===== src/rtl/apb_uart_tx_slave.sv =====
// APB-programmed UART transmitter (8N1, or 8E1 when UART_TX_PARITY_EN is defined) with a small TX FIFO.
// Zero-wait-state APB; a frame starts the cycle after its pop; writes into a full FIFO are dropped with PSLVERR.
`timescale 1ns/1ps
module apb_uart_tx_slave #(
  parameter int CLKS_PER_BIT = 16,
  parameter int FIFO_DEPTH   = 4
) (
  input  logic       PCLK,
  input  logic       PRESET,
  input  logic       PSEL,
  input  logic       PENABLE,
  input  logic       PWRITE,
  input  logic [3:0] PADDR,
  input  logic [7:0] PWDATA,
  output logic [7:0] PRDATA,
  output logic       PREADY,
  output logic       PSLVERR,
  output logic       tx,
  output logic       irq
);
  localparam int PTR_W = $clog2(FIFO_DEPTH);
  localparam int CNT_W = PTR_W + 1;
  localparam int CYC_W = $clog2(CLKS_PER_BIT);
  localparam logic [CNT_W-1:0] DEPTH_C  = CNT_W'(FIFO_DEPTH);
  localparam logic [CYC_W-1:0] LAST_CYC = CYC_W'(CLKS_PER_BIT - 1);

`ifdef UART_TX_PARITY_EN
  typedef enum logic [2:0] {S_IDLE, S_START, S_DATA, S_PARITY, S_STOP} state_t;
`else
  typedef enum logic [2:0] {S_IDLE, S_START, S_DATA, S_STOP} state_t;
`endif

  state_t           state_q, state_d;
  logic [CYC_W-1:0] cyc_q, cyc_d;
  logic [2:0]       bit_q, bit_d;
  logic [7:0]       byte_q, byte_d;
  logic             tx_q, tx_d;
  logic [1:0]       ctrl_q, ctrl_d;
  logic [PTR_W-1:0] wptr_q, wptr_d, rptr_q, rptr_d;
  logic [CNT_W-1:0] count_q, count_d;
  logic [7:0]       mem_q [FIFO_DEPTH];

  logic       access, wr_acc, rd_acc;
  logic       sel_data, sel_stat, sel_ctrl;
  logic       full, empty, busy, push, pop, bit_end, can_start;
  logic [4:0] count_ext;
  logic [2:0] count_sat;
  logic [7:0] status;

  assign access   = PSEL & PENABLE;
  assign wr_acc   = access & PWRITE;
  assign rd_acc   = access & ~PWRITE;
  assign sel_data = (PADDR == 4'h0);
  assign sel_stat = (PADDR == 4'h4);
  assign sel_ctrl = (PADDR == 4'h8);

  assign full      = (count_q == DEPTH_C);
  assign empty     = (count_q == '0);
  assign busy      = (state_q != S_IDLE);
  assign push      = wr_acc & sel_data & ~full;
  assign can_start = ctrl_q[0] & ~empty;

  assign count_ext = 5'(count_q);
  assign count_sat = (count_ext > 5'd7) ? 3'd7 : count_ext[2:0];
  assign status    = {2'b00, count_sat, empty, full, busy};

  assign PREADY  = access;
  assign PSLVERR = access & (~(sel_data | sel_stat | sel_ctrl)
                             | (PWRITE & sel_stat)
                             | (PWRITE & sel_data & full));
  assign tx      = tx_q;
  assign irq     = ctrl_q[1] & empty & ~busy;

  always_comb begin
    PRDATA = 8'h00;
    if (rd_acc) begin
      if (sel_stat)      PRDATA = status;
      else if (sel_ctrl) PRDATA = {6'b0, ctrl_q};
    end
  end

  always_comb begin
    ctrl_d = ctrl_q;
    if (wr_acc & sel_ctrl) ctrl_d = PWDATA[1:0];
  end

  // Transmit sequencer: tx is registered, so each state's line level is loaded on the edge that enters it.
  always_comb begin
    state_d = state_q;
    cyc_d   = cyc_q;
    bit_d   = bit_q;
    byte_d  = byte_q;
    tx_d    = tx_q;
    pop     = 1'b0;
    bit_end = (cyc_q == LAST_CYC);
    if (state_q != S_IDLE) cyc_d = bit_end ? '0 : cyc_q + 1'b1;
    case (state_q)
      S_IDLE: begin
        if (can_start) begin
          pop     = 1'b1;
          byte_d  = mem_q[rptr_q];
          cyc_d   = '0;
          state_d = S_START;
          tx_d    = 1'b0;
        end
      end
      S_START: begin
        if (bit_end) begin
          state_d = S_DATA;
          bit_d   = 3'd0;
          tx_d    = byte_q[0];
        end
      end
      S_DATA: begin
        if (bit_end) begin
          if (bit_q == 3'd7) begin
`ifdef UART_TX_PARITY_EN
            state_d = S_PARITY;
            tx_d    = ^byte_q;
`else
            state_d = S_STOP;
            tx_d    = 1'b1;
`endif
          end else begin
            bit_d = bit_q + 3'd1;
            tx_d  = byte_q[bit_q + 3'd1];
          end
        end
      end
`ifdef UART_TX_PARITY_EN
      S_PARITY: begin
        if (bit_end) begin
          state_d = S_STOP;
          tx_d    = 1'b1;
        end
      end
`endif
      S_STOP: begin
        if (bit_end) begin
          if (can_start) begin
            pop     = 1'b1;
            byte_d  = mem_q[rptr_q];
            state_d = S_START;
            tx_d    = 1'b0;
          end else begin
            state_d = S_IDLE;
            tx_d    = 1'b1;
          end
        end
      end
      default: begin
        state_d = S_IDLE;
        tx_d    = 1'b1;
      end
    endcase
  end

  // The full check uses the pre-edge count, so a same-edge pop never makes room for a push.
  always_comb begin
    wptr_d  = push ? wptr_q + 1'b1 : wptr_q;
    rptr_d  = pop  ? rptr_q + 1'b1 : rptr_q;
    count_d = count_q;
    case ({push, pop})
      2'b10:   count_d = count_q + 1'b1;
      2'b01:   count_d = count_q - 1'b1;
      default: count_d = count_q;
    endcase
  end

  always_ff @(posedge PCLK or posedge PRESET) begin
    if (PRESET) begin
      state_q <= S_IDLE;
      cyc_q   <= '0;
      bit_q   <= 3'd0;
      byte_q  <= 8'h00;
      tx_q    <= 1'b1;
      ctrl_q  <= 2'b00;
      wptr_q  <= '0;
      rptr_q  <= '0;
      count_q <= '0;
    end else begin
      state_q <= state_d;
      cyc_q   <= cyc_d;
      bit_q   <= bit_d;
      byte_q  <= byte_d;
      tx_q    <= tx_d;
      ctrl_q  <= ctrl_d;
      wptr_q  <= wptr_d;
      rptr_q  <= rptr_d;
      count_q <= count_d;
    end
  end

  always_ff @(posedge PCLK) begin
    if (push) mem_q[wptr_q] <= PWDATA;
  end

endmodule

===== config.mk =====
export PLATFORM = asap7
export DESIGN_NAME = apb_uart_tx_slave
export DESIGN_NICKNAME = d
export VERILOG_FILES = /design/src/rtl/apb_uart_tx_slave.sv
export SDC_FILE = /design/constraint.sdc
export NUM_CORES = 1
export LEC_CHECK = 0
export BUFFER_PORTS_ARGS = -buffer_cell BUFx4_ASAP7_75t_R
export CAP_MARGIN = 10
export CORE_UTILIZATION = 62
export CORNER = WC
export CTS_BUF_LIST = BUFx2_ASAP7_75t_R
export CTS_CLUSTER_SIZE = 8
export DETAILED_ROUTE_END_ITERATION = 10
export GPL_TIMING_DRIVEN = 0
export PLACE_DENSITY = 0.87
export SLEW_MARGIN = 20
export SYNTH_ARGS = -nofsm -noshare
export SYNTH_HDL_FRONTEND = slang
export SYNTH_SLANG_ARGS = --single-unit

===== constraint.sdc =====
# times in ps, capacitances in fF
create_clock -name PCLK -period 610 [get_ports PCLK]
set_input_delay 183 -clock PCLK [delete_from_list [all_inputs] [get_ports PCLK]]
set_output_delay 183 -clock PCLK [all_outputs]
set_load 10 [all_outputs]

# Word-level counts from Yosys, hierarchy flattened
# Memories as Yosys holds them, arrays and structs flattened.
# Cells that the tools add are included.
# Widths: inputs -> output; s select.
# totals
reg_bits	28
mem_bits_rw	32
in_bits	17
out_inout_bits	12
elab_cells	104
n_memories	1
# mem_list
memory	words	word_bits	read_ports	rd_ports_with_merged_regs	write_ports	line_no	source
mem_q	4	8	1	0	1	41	logic [7:0] mem_q [FIFO_DEPTH];
# op_classes
n_addsub	6
order_cmp	2
n_eq_ne	16
mux	37
bitwise	22
n_reduce_logical	11
# ops
operator	count
$mux 3	9
$mux 4	4
$mux 8	2
$pmux 8 s2	1
$and 1x1->1	13
$mux 1	12
$mux 6	2
$ne 2x2->1 const B	6
$pmux 3 s2	2
$pmux 3 s4	1
$eq 4x4->1 const B	2
$reduce_and 4->1	2
$add 3x1->3 const B	2
$eq 3x2->1 const B	2
$eq 3x3->1 const B	2
$logic_not 3->1	2
$reduce_bool 2->1	3
$not 1->1	5
$reduce_and 5->1	1
$add 2x1->2 const B	2
$add 4x1->4 const B	1
$eq 4x3->1 const B	1
$logic_not 4->1	1
$lt 3x4->1 const B	1
other kinds (12)	15

# Depth between registers and ports, before layout
# Gate-level depths: netlist (run 1).
# logic_depth
depth_word	8
mapped_depth	10

# Worst setup path after synthesis (run 1)
# No wires, ideal clock.
# synth_path
path_type	input to output
startpoint	input PADDR[0]
endpoint	output PRDATA[2]
t_arrival_ps	442.4
required_time_ps	427.0
path_slack_ps	-15.4
cell_stages	5
n_path_buf	0
cell_sequence	OR2x2 -> OR3x1 -> OR2x2 -> INVx1 -> AND3x1
# synth_between
elab_chain_cells	3
# synth_lines
element	line_no	source
from (decl)	13	input logic [3:0] PADDR,
$eq 4x3->1	54	assign sel_stat = (PADDR == 4'h4);
$mux 6	77	if (sel_stat) PRDATA = status;
$mux 6	76	if (rd_acc) begin
to (decl)	15	output logic [7:0] PRDATA,
# Every way passes these cells.

# Worst setup path after layout (run 1)
# layout_path
startpoint	input PADDR[1]
endpoint	output PRDATA[2]
# Same word-level chain as after synthesis.

==> results.sh, run 1 <==
export IMPL_status="finished with violations"
export IMPL_failed_checks="setup timing"
export IMPL_dieArea_um2=112
export IMPL_worst_slack_ps=-2.06
export IMPL_hp_class="reg2reg"
export IMPL_ys_seq_elements=59
export IMPL_synth_area_um2=45.7
export IMPL_clock_fmax_ghz=1.63
export IMPL_gr_total_overflow=0
export IMPL_ant_nets=0
export IMPL_final_seq_area_um2=19.6
export IMPL_max_stage_delay_ps=48
export IMPL_cts_tree="built"
export IMPL_firstDrtPassIters=2
export IMPL_viasPerCell=6.49
export IMPL_clock_sinks=59
export IMPL_fin_util=0.749
export IMPL_fin_crit_sh=1.00
export IMPL_hold_violations=0
export IMPL_p_leak_nw=654
export IMPL_min_delay_start="byte_q[2]$_DFFE_PP0P_"
export IMPL_grt_max_degree=17
export IMPL_area_growth_pct=17.1
export IMPL_numCtsBuffers=9
export IMPL_multi_input_area_um2=22.3
export IMPL_die_width_um=10.6
export IMPL_track_usage=0.0886
export IMPL_cts_root_buf="BUFx2"
export IMPL_ys_seq_area_frac=0.428
export IMPL_drc=0
export IMPL_ys_types=33
export IMPL_critical_path_class="in2out"
export IMPL_tightest_slew_ps=135
export IMPL_critPathRequiredTime_ps=427
export IMPL_core_area_um2=71.4
export IMPL_io_pins=29
export IMPL_portBuffers=26
export IMPL_cp_cell_sequence="BUFx12f -> OR2x2 -> OR3x1 -> OR2x2 -> INVx1 -> AND3x2 -> BUFx6f"
export IMPL_cp_slowest_cell="OR2x2"
export IMPL_slew_headroom=0.577
export IMPL_routed_wl_um=732
export IMPL_path_max_fanout=4
export IMPL_yosysMostFrequentCell="NAND2x1"
export IMPL_synth_top_area_share=0.224
export IMPL_clock_latency_ps=96
export IMPL_rr_startpoint="count_q[1]$_DFFE_PP0P_"
export IMPL_hold_buffers=0
export IMPL_h_tree_depth=3
export IMPL_reg2reg_slack_ps=113
export IMPL_vias=3019
export IMPL_power_w=0.000319
export IMPL_ys_warn_count=1
export IMPL_clockBufferDepth=2
export IMPL_finalSetupViolations=1
export IMPL_initial_core_util=0.640
export IMPL_grt_pass1_wl_um=1290
export IMPL_crit_start="PADDR[1]"
export IMPL_die_h_um=10.6
export IMPL_power_density_nw_per_um2=5950
export IMPL_synth_commonest_cells="NAND2x1 (52), OA21x2 (39), DFFHQNx1 (32)"
export IMPL_synth_ff_type="DFFHQNx1"
export IMPL_cts_clk_slew_worst_paths_ps=53
export IMPL_setup_tns_ps=-2.06
export IMPL_fillers=376
export IMPL_drive_above_1_share=0.407
export IMPL_grt_pass1_vias=3034
export IMPL_dp_hpwl_um=547
export IMPL_yosysTopAreaCell="DFFASRHQNx1"
export IMPL_cp_arrival_ps=429
export IMPL_fin_worst_skew_ps=10.0
export IMPL_post_place_ws_ps=-55.3
export IMPL_diodes=0
export IMPL_drt_iter0_markers=70
export IMPL_fin_nets=415
export IMPL_maxCapViolCount=0
export IMPL_peakVddDrop_mv=1.45
export IMPL_synthCells=329
export IMPL_drv_slew=0
export IMPL_critPathMostFrequentCell="OR2x2"
export IMPL_num_rows=31
export IMPL_place_congestion=0.516
export IMPL_synth_area_top_cells="DFFASRHQNx1 (22%), DFFHQNx1 (20%), NAND2x1 (10%)"
export IMPL_cp_end_kind="output port"
export IMPL_layout_min_cycle_time_ps=612
export IMPL_start_kind="input pin"
export IMPL_syn_avg_cell_area_um2=0.139
export IMPL_async_flop_share=0.458
export IMPL_rsz0062_at_grt="true"
export IMPL_routedWlPerCell_um=1.57
[sequential cells by signal, indices dropped and copies added (netlist names)]
name	cells
state_q	2
mem_q	32
bit_q	3
cyc_q	4
ctrl_q	2
count_q	3
byte_q	8
wptr_q	2
tx	1
rptr_q	2
[placed cells by master, fill, tap and decap left out, types with 2 or more instances in the layout]
| master | n |
|---|---|
| BUFx6f | 14 |
| OR4x2 | 2 |
| OR3x1 | 11 |
| AO21x1 | 12 |
| NAND2x2 | 2 |
| INVx5 | 3 |
| OA211x2 | 13 |
| BUFx4 | 23 |
| NOR2x1 | 19 |
| INVx1 | 25 |
| OR4x1 | 4 |
| OA21x2 | 39 |
| INVx3 | 3 |
| XNOR2x2 | 7 |
| NAND2x1 | 51 |
| AO221x2 | 7 |
| DFFHQNx1 | 32 |
| OA22x2 | 2 |
| AOI21x1 | 12 |
| OAI21x1 | 6 |
| AND3x1 | 4 |
| BUFx2 | 25 |
| AND2x2 | 13 |
| DFFASRHQNx1 | 27 |
| TIELOx1 | 2 |
| AND4x1 | 2 |
| OR2x2 | 3 |
| TIEHIx1 | 27 |
[final cells by class]
type,instances,share of cell area
Tie cell,29,0.0237
Clock inverter,7,0.0120
Inverter,26,0.0215
Sequential cell,59,0.366
Clock buffer,9,0.0123
Multi-Input combinational cell,217,0.416
Tap cell,62,0.0338
Timing Repair Buffer,31,0.0635
Buffer,25,0.0512
[worst max-delay path: cells and delay by family]
| kind | cells | cell delay [ps] |
|---|---|---|
| buf+inv | 3 | 71 |
| simple gates | 4 | 174 |
[where the power goes]
group	total, W	leakage (nW)	internal (W)	switching [W]
logic	0.000130	461	0.0000683	0.0000618
registers	0.000134	174	0.000118	0.0000157
clock network	0.0000543	19.1	0.0000170	0.0000373
total	0.000319	654	0.000203	0.000115
[cell families after synthesis]
kind of cell / after synthesis / share of synthesized area
other: 2 / 0.00191
buffers and inverters: 51 / 0.0842
AND/OR/NAND/NOR: 114 / 0.225
AO/OA/AOI/OAI: 95 / 0.233
flip-flops: 59 / 0.428
XOR/XNOR: 8 / 0.0281
[per-stage QoR]
step                      instances  hold WS [ps]  cell area [um2]
after floorplan                 356          79.3             46.9
after global placement          444          84.2             51.4
after detailed placement        445          84.8             51.6
after CTS                       463          83.4             53.2
after global routing            465          84.5             53.5
final                           465          83.5             53.5
[path summary, 6_finish.rpt]
kind                                         endpoint  cells after the start
min in group asynchronous          cyc_q[3]$_DFF_PP0_                      2
worst max register to register  byte_q[1]$_DFFE_PP0P_                      8
worst max-delay path                        PRDATA[2]                      7
max in group asynchronous       byte_q[5]$_DFFE_PP0P_                      3
worst min register to register  byte_q[2]$_DFFE_PP0P_                      1
worst min-delay path            byte_q[2]$_DFFE_PP0P_                      1
[timing repair]
| item | in CTS | in global routing |
|---|---|---|
| pin swaps | 3 | 1 |
| gates cloned | 0 | 0 |
| resized for setup | 7 | 2 |
| setup endpoints to repair | 4 | 2 |
| hold endpoints to repair | 0 | 0 |
| setup buffers | 2 | 2 |
[routing by layer]
layer | vias up | wire (um) | part of all wire | GRT usage
M1 | 1208 | - | - | -
M2 | 1650 | 276 | 0.38 | 0.192
M3 | 127 | 370 | 0.51 | 0.186
M4 | 34 | 52 | 0.071 | 0.0192
M5 | 0 | 32 | 0.044 | 0.0336
M6 | 0 | 0 | 0 | 0
M7 | - | 0 | 0 | 0
No activity file was read; power rests on OpenSTA's default activity.
==> inputs of run 2 (changes only) <==
--- a/config.mk
+++ b/config.mk
@@ -7,7 +7,9 @@
 export LEC_CHECK = 0
 export BUFFER_PORTS_ARGS = -buffer_cell BUFx4_ASAP7_75t_R
 export CAP_MARGIN = 10
-export CORE_UTILIZATION = 62
+export CELL_PAD_IN_SITES_DETAIL_PLACEMENT = 0
+export CELL_PAD_IN_SITES_GLOBAL_PLACEMENT = 2
+export CORE_UTILIZATION = 42
 export CORNER = WC
 export CTS_BUF_LIST = BUFx2_ASAP7_75t_R
 export CTS_CLUSTER_SIZE = 8
==> run 2 against run 1 <==
Effect of this change: the run still ends with setup timing unresolved; critical path depth stayed put; via count is 0.53% lower; combinational power about the same; non-clock buffer count rose by 1; count of clock-buffer cells in the layout grew 3; critical path type unchanged; hold slack barely moved; register-to-register slack about the same.
==> results.sh, run 2 (synthesized netlist as in run 1, its figures left out) <==
export IMPL_portBuffers=26
export IMPL_drv_slew=0
export IMPL_die_width_um=12.4
export IMPL_drive_above_1_share=0.408
export IMPL_failed_checks="setup timing"
export IMPL_path_max_fanout=4
export IMPL_design_area_um2=53.8
export IMPL_routed_wl_um=791
export IMPL_grt_use_m2=0.160
export IMPL_power_density_nw_per_um2=5820
export IMPL_num_rows=38
export IMPL_slew_headroom=0.584
export IMPL_rsz0062_at_grt="true"
export IMPL_finalSetupViolations=1
export IMPL_clockBufferDepth=2
export IMPL_regMostFlops="mem_q"
export IMPL_critPathRequiredTime_ps=427
export IMPL_peakVddDrop_mv=2.75
export IMPL_layout_common_cells="NAND2x1 (51), OA21x2 (39), DFFHQNx1 (32), BUFx2 (29)"
export IMPL_dr_wl_m4_um=39
export IMPL_fin_nets=416
export IMPL_hold_violations=0
export IMPL_gr_total_overflow=0
export IMPL_wl_m2_um=355
export IMPL_cts_root_buf="BUFx2"
export IMPL_tightest_slew_ps=133
export IMPL_gr_usage_m3=0.123
export IMPL_reg_top3="mem_q (32), byte_q (8), cyc_q (4)"
export IMPL_fin_crit_sh=1.00
export IMPL_track_usage=0.0666
export IMPL_cp_end_kind="output port"
export IMPL_dr_wl_m3_um=366
export IMPL_die_h_um=12.4
export IMPL_maxCapViolCount=0
export IMPL_worst_slack_ps=-1.74
export IMPL_h_tree_depth=3
export IMPL_drt_iter0_markers=18
export IMPL_status="finished with violations"
export IMPL_final_seq_area_um2=19.6
export IMPL_clock_sinks=59
export IMPL_grt_pass1_vias=2810
export IMPL_clock_fmax_ghz=1.63
export IMPL_multi_input_area_um2=22.3
export IMPL_grt_busiest_layer="M2"
export IMPL_numCtsBuffers=9
export IMPL_area_growth_pct=17.7
export IMPL_diodes=0
export IMPL_critical_path_class="in2out"
export IMPL_cts_clk_slew_worst_paths_ps=48
export IMPL_dieArea_um2=155
export IMPL_viasPerCell=6.26
export IMPL_io_pins=29
export IMPL_cts_tree="built"
export IMPL_drc=0
export IMPL_grt_pass1_wl_um=1290
export IMPL_setup_tns_ps=-1.74
export IMPL_use_m4=0.0179
export IMPL_fin_worst_skew_ps=8.58
export IMPL_ant_nets=0
export IMPL_core_area_um2=106
export IMPL_hp_class="reg2reg"
export IMPL_p_leak_nw=650
export IMPL_dp_hpwl_um=573
export IMPL_largest_reg_flops=32
export IMPL_placed_cell_area_um2=52.0
export IMPL_max_stage_delay_ps=48
export IMPL_firstDrtPassIters=4
export IMPL_cp_slowest_cell="OR2x2"
export IMPL_initial_core_util=0.430
export IMPL_grt_max_degree=16
export IMPL_fillers=579
export IMPL_routedWlPerCell_um=1.65
export IMPL_clock_latency_ps=95
export IMPL_final_common_cell="NAND2x1"
export IMPL_critPathMostFrequentCell="OR2x2"
export IMPL_vias=3003
export IMPL_cp_arrival_ps=429
export IMPL_place_congestion=0.508
export IMPL_hold_buffers=0
export IMPL_start_kind="input pin"
export IMPL_cp_cell_sequence="BUFx12f -> OR2x2 -> OR3x1 -> OR2x2 -> INVx1 -> AND3x2 -> BUFx6f"
export IMPL_layout_min_cycle_time_ps=612
[run 2: area by class of cell]
class	count	area share
buffer	25	0.0504
clock buffer	12	0.0163
clock inverter	4	0.00488
inverter	26	0.0214
multi-input combinational	217	0.414
sequential	59	0.364
tap	76	0.0412
tie	29	0.0236
timing repair buffer	32	0.0645
[run 2: layer usage]
layer | vias up | part of all wire
M1 | 1210 | -
M2 | 1644 | 0.45
M3 | 111 | 0.46
M4 | 38 | 0.049
M5 | 0 | 0.037
M6 | 0 | 0
M7 | - | 0
[run 2: per-stage QoR]
stage,power [W],worst slack (ps),hold WS [ps],instances,utilization
floorplan,0.000248,7.09,79.3,356,-
global placement,0.000265,-54.6,84.9,458,0.487
detailed placement,0.000266,-54.3,85.8,459,0.489
CTS,0.000313,-2.29,84.8,477,0.502
global route,0.000325,-7.71,86.2,480,0.506
finish,0.000313,-1.74,83.5,480,0.506
[run 2: timing repair]
action	in CTS	in global routing
pin swaps	3	0
setup buffers	2	3
endpoints found under the setup margin	4	2
resized for setup	6	2
[run 2: worst max-delay path: cells and delay by family]
family,cells,cell delay (ps)
buffers and inverters,3,70
AND/OR/NAND/NOR,4,174
[run 2: worst paths after layout]
kind | end | cells past startpoint | startpoint | slack (ps)
max reg2reg | mem_q[0][7]$_DFFE_PP_ | 8 | count_q[1]$_DFFE_PP0P_ | 113
max in group asynchronous | byte_q[3]$_DFFE_PP0P_ | 3 | PRESET | 399
min in group asynchronous | bit_q[1]$_DFFE_PP0P_ | 2 | PRESET | 110
min | byte_q[6]$_DFFE_PP0P_ | 1 | byte_q[6]$_DFFE_PP0P_ | 84
min reg2reg | byte_q[6]$_DFFE_PP0P_ | 1 | byte_q[6]$_DFFE_PP0P_ | 84
max | PRDATA[2] | 7 | PADDR[1] | -2
[run 2: power breakdown]
part	switching, W	total [W]	internal [W]
logic	0.0000625	0.000131	0.0000678
clock network	0.0000320	0.0000490	0.0000170
registers	0.0000152	0.000134	0.000118
total	0.000110	0.000313	0.000203
==> inputs of run 3 (changes only) <==
--- a/config.mk
+++ b/config.mk
@@ -9,6 +9,7 @@
 export CAP_MARGIN = 10
 export CELL_PAD_IN_SITES_DETAIL_PLACEMENT = 0
 export CELL_PAD_IN_SITES_GLOBAL_PLACEMENT = 2
+export CORE_ASPECT_RATIO = 1.25
 export CORE_UTILIZATION = 42
 export CORNER = WC
 export CTS_BUF_LIST = BUFx2_ASAP7_75t_R
==> run 3 against run 2 <==
Effect of this change: the run still ends with setup timing unresolved; core utilization grew 0.86 points; final area increased by 0.70%; clock power is essentially flat; via count is 3.3% lower; critical path type unchanged; critical endpoint unchanged; largest power group unchanged.
==> results.sh, run 3 (synthesized netlist as in run 1, its figures left out) <==
export IMPL_fin_crit_sh=1.00
export IMPL_rr_worst_depth=10
export IMPL_cp_end_kind="output port"
export IMPL_hold_depth=1
export IMPL_fin_cells=489
export IMPL_cp_arrival_ps=430
export IMPL_dr_wl_m4_um=32
export IMPL_final_common_cell="NAND2x1"
export IMPL_area_growth_pct=18.5
export IMPL_grt_max_degree=16
export IMPL_routedWlPerCell_um=1.53
export IMPL_drc=0
export IMPL_dr_wl_m3_um=386
export IMPL_cts_clk_slew_worst_paths_ps=46
export IMPL_place_congestion=0.511
export IMPL_crit_buf_inv=3
export IMPL_portBuffers=26
export IMPL_core_area_um2=105
export IMPL_status="finished with violations"
export IMPL_hold_violations=0
export IMPL_min_delay_start="byte_q[2]$_DFFE_PP0P_"
export IMPL_critical_path_class="in2out"
export IMPL_cp_slowest_cell="OR2x2"
export IMPL_p_leak_nw=653
export IMPL_max_stage_delay_ps=48
export IMPL_finalSetupViolations=1
export IMPL_worst_slack_ps=-2.64
export IMPL_path_max_fanout=4
export IMPL_cts_tree="built"
export IMPL_place_inst=468
export IMPL_grt_pass1_vias=2842
export IMPL_num_rows=42
export IMPL_hold_buffers=0
export IMPL_drv_slew=0
export IMPL_wl_m2_um=298
export IMPL_fillers=586
export IMPL_fin_util=0.514
export IMPL_largest_reg_flops=32
export IMPL_dieArea_um2=155
export IMPL_numCtsBuffers=9
export IMPL_firstDrtPassIters=3
export IMPL_grt_pass1_wl_um=1250
export IMPL_critPathMostFrequentCell="OR2x2"
export IMPL_rsz0062_at_grt="true"
export IMPL_peakVddDrop_mv=2.03
export IMPL_clock_sinks=59
export IMPL_start_kind="input pin"
export IMPL_cp_cell_sequence="BUFx12f -> OR2x2 -> OR3x1 -> OR2x2 -> INVx1 -> AND3x2 -> BUFx6f"
export IMPL_clockBufferDepth=2
export IMPL_critPathRequiredTime_ps=427
export IMPL_die_h_um=13.7
export IMPL_clock_latency_ps=93
export IMPL_failed_checks="setup timing"
export IMPL_cts_root_buf="BUFx2"
export IMPL_ant_nets=0
export IMPL_slew_headroom=0.585
export IMPL_r2r_end="mem_q[3][4]$_DFFE_PP_"
export IMPL_reg2reg_slack_ps=119
export IMPL_layout_min_cycle_time_ps=613
export IMPL_fin_worst_skew_ps=7.84
export IMPL_hp_class="reg2reg"
export IMPL_io_pins=29
export IMPL_layout_common_cells="NAND2x1 (51), OA21x2 (39), DFFHQNx1 (32), BUFx2 (29)"
export IMPL_gr_total_overflow=0
export IMPL_rr_startpoint="count_q[0]$_DFFE_PP0P_"
export IMPL_tightest_slew_ps=133
export IMPL_vias=2903
export IMPL_diodes=0
export IMPL_drive_above_1_share=0.410
export IMPL_fin_nets=417
export IMPL_regMostFlops="mem_q"
export IMPL_maxCapViolCount=0
export IMPL_dp_hpwl_um=591
export IMPL_h_tree_depth=3
export IMPL_clock_fmax_ghz=1.63
export IMPL_power_density_nw_per_um2=5770
export IMPL_drt_iter0_markers=74
export IMPL_die_width_um=11.3
export IMPL_initial_core_util=0.434
export IMPL_critical_path_top_delay_family="simple AND/OR/NAND/NOR gates"
export IMPL_viasPerCell=5.94
export IMPL_reg_top3="mem_q (32), byte_q (8), cyc_q (4)"
export IMPL_track_usage=0.0639
export IMPL_routed_wl_um=749
export IMPL_min_to="byte_q[2]$_DFFE_PP0P_"
==> run 3: final cells by class <==
class | instances | area (um2) | area share
Tap cell | 84 | 2.45 | 0.0452
Inverter | 26 | 1.15 | 0.0213
Tie cell | 29 | 1.27 | 0.0234
Sequential cell | 59 | 19.6 | 0.361
Clock buffer | 12 | 0.875 | 0.0161
Timing Repair Buffer | 33 | 3.62 | 0.0667
Buffer | 25 | 2.71 | 0.0501
Clock inverter | 4 | 0.262 | 0.00484
Multi-Input combinational cell | 217 | 22.3 | 0.411
==> run 3: report_power, final <==
group / switching, W / internal [W]
Sequential: 0.0000154 / 0.000118
Clock: 0.0000318 / 0.0000170
Combinational: 0.0000611 / 0.0000685
==> run 3: how the worst max path moves through the flow <==
stage          startpoint   endpoint  slack [ps]  depth (start not counted)
6_report         PADDR[1]  PRDATA[2]          -3                          7
5_1_grt          PADDR[1]  PRDATA[2]         -11                          7
4_1_cts          PADDR[1]  PRDATA[2]          -3                          7
3_5_place_dp     PADDR[0]  PRDATA[2]         -55                          7
3_3_place_gp     PADDR[0]  PRDATA[2]         -55                          7
2_1_floorplan    PADDR[0]  PRDATA[2]           7                          5
==> run 3: layer usage <==
metal	GRT usage	share of wire
M2	0.133	0.40
M3	0.132	0.52
M4	0.0157	0.043
M5	0.0316	0.043
M6	0	0
M7	0	0
==> run 3: through the flow <==
stage	hold WS [ps]	cell area (um2)	setup TNS [ps]	worst slack (ps)	power, W
after floorplan	79.3	46.9	0	7.09	0.000248
after global placement	83.1	52.0	-106	-54.8	0.000264
after detailed placement	83.8	52.4	-108	-55.2	0.000266
after CTS	82.8	53.8	-2.88	-2.88	0.000313
after global routing	85.2	54.2	-11.0	-11.0	0.000325
final	81.1	54.2	-2.64	-2.64	0.000313
==> run 3: what timing repair did <==
item                       CTS  global route
setup endpoints to repair    4             2
resized for setup            7             1
setup buffers                2             3
pin swaps                    3             1
hold endpoints to repair     0             0
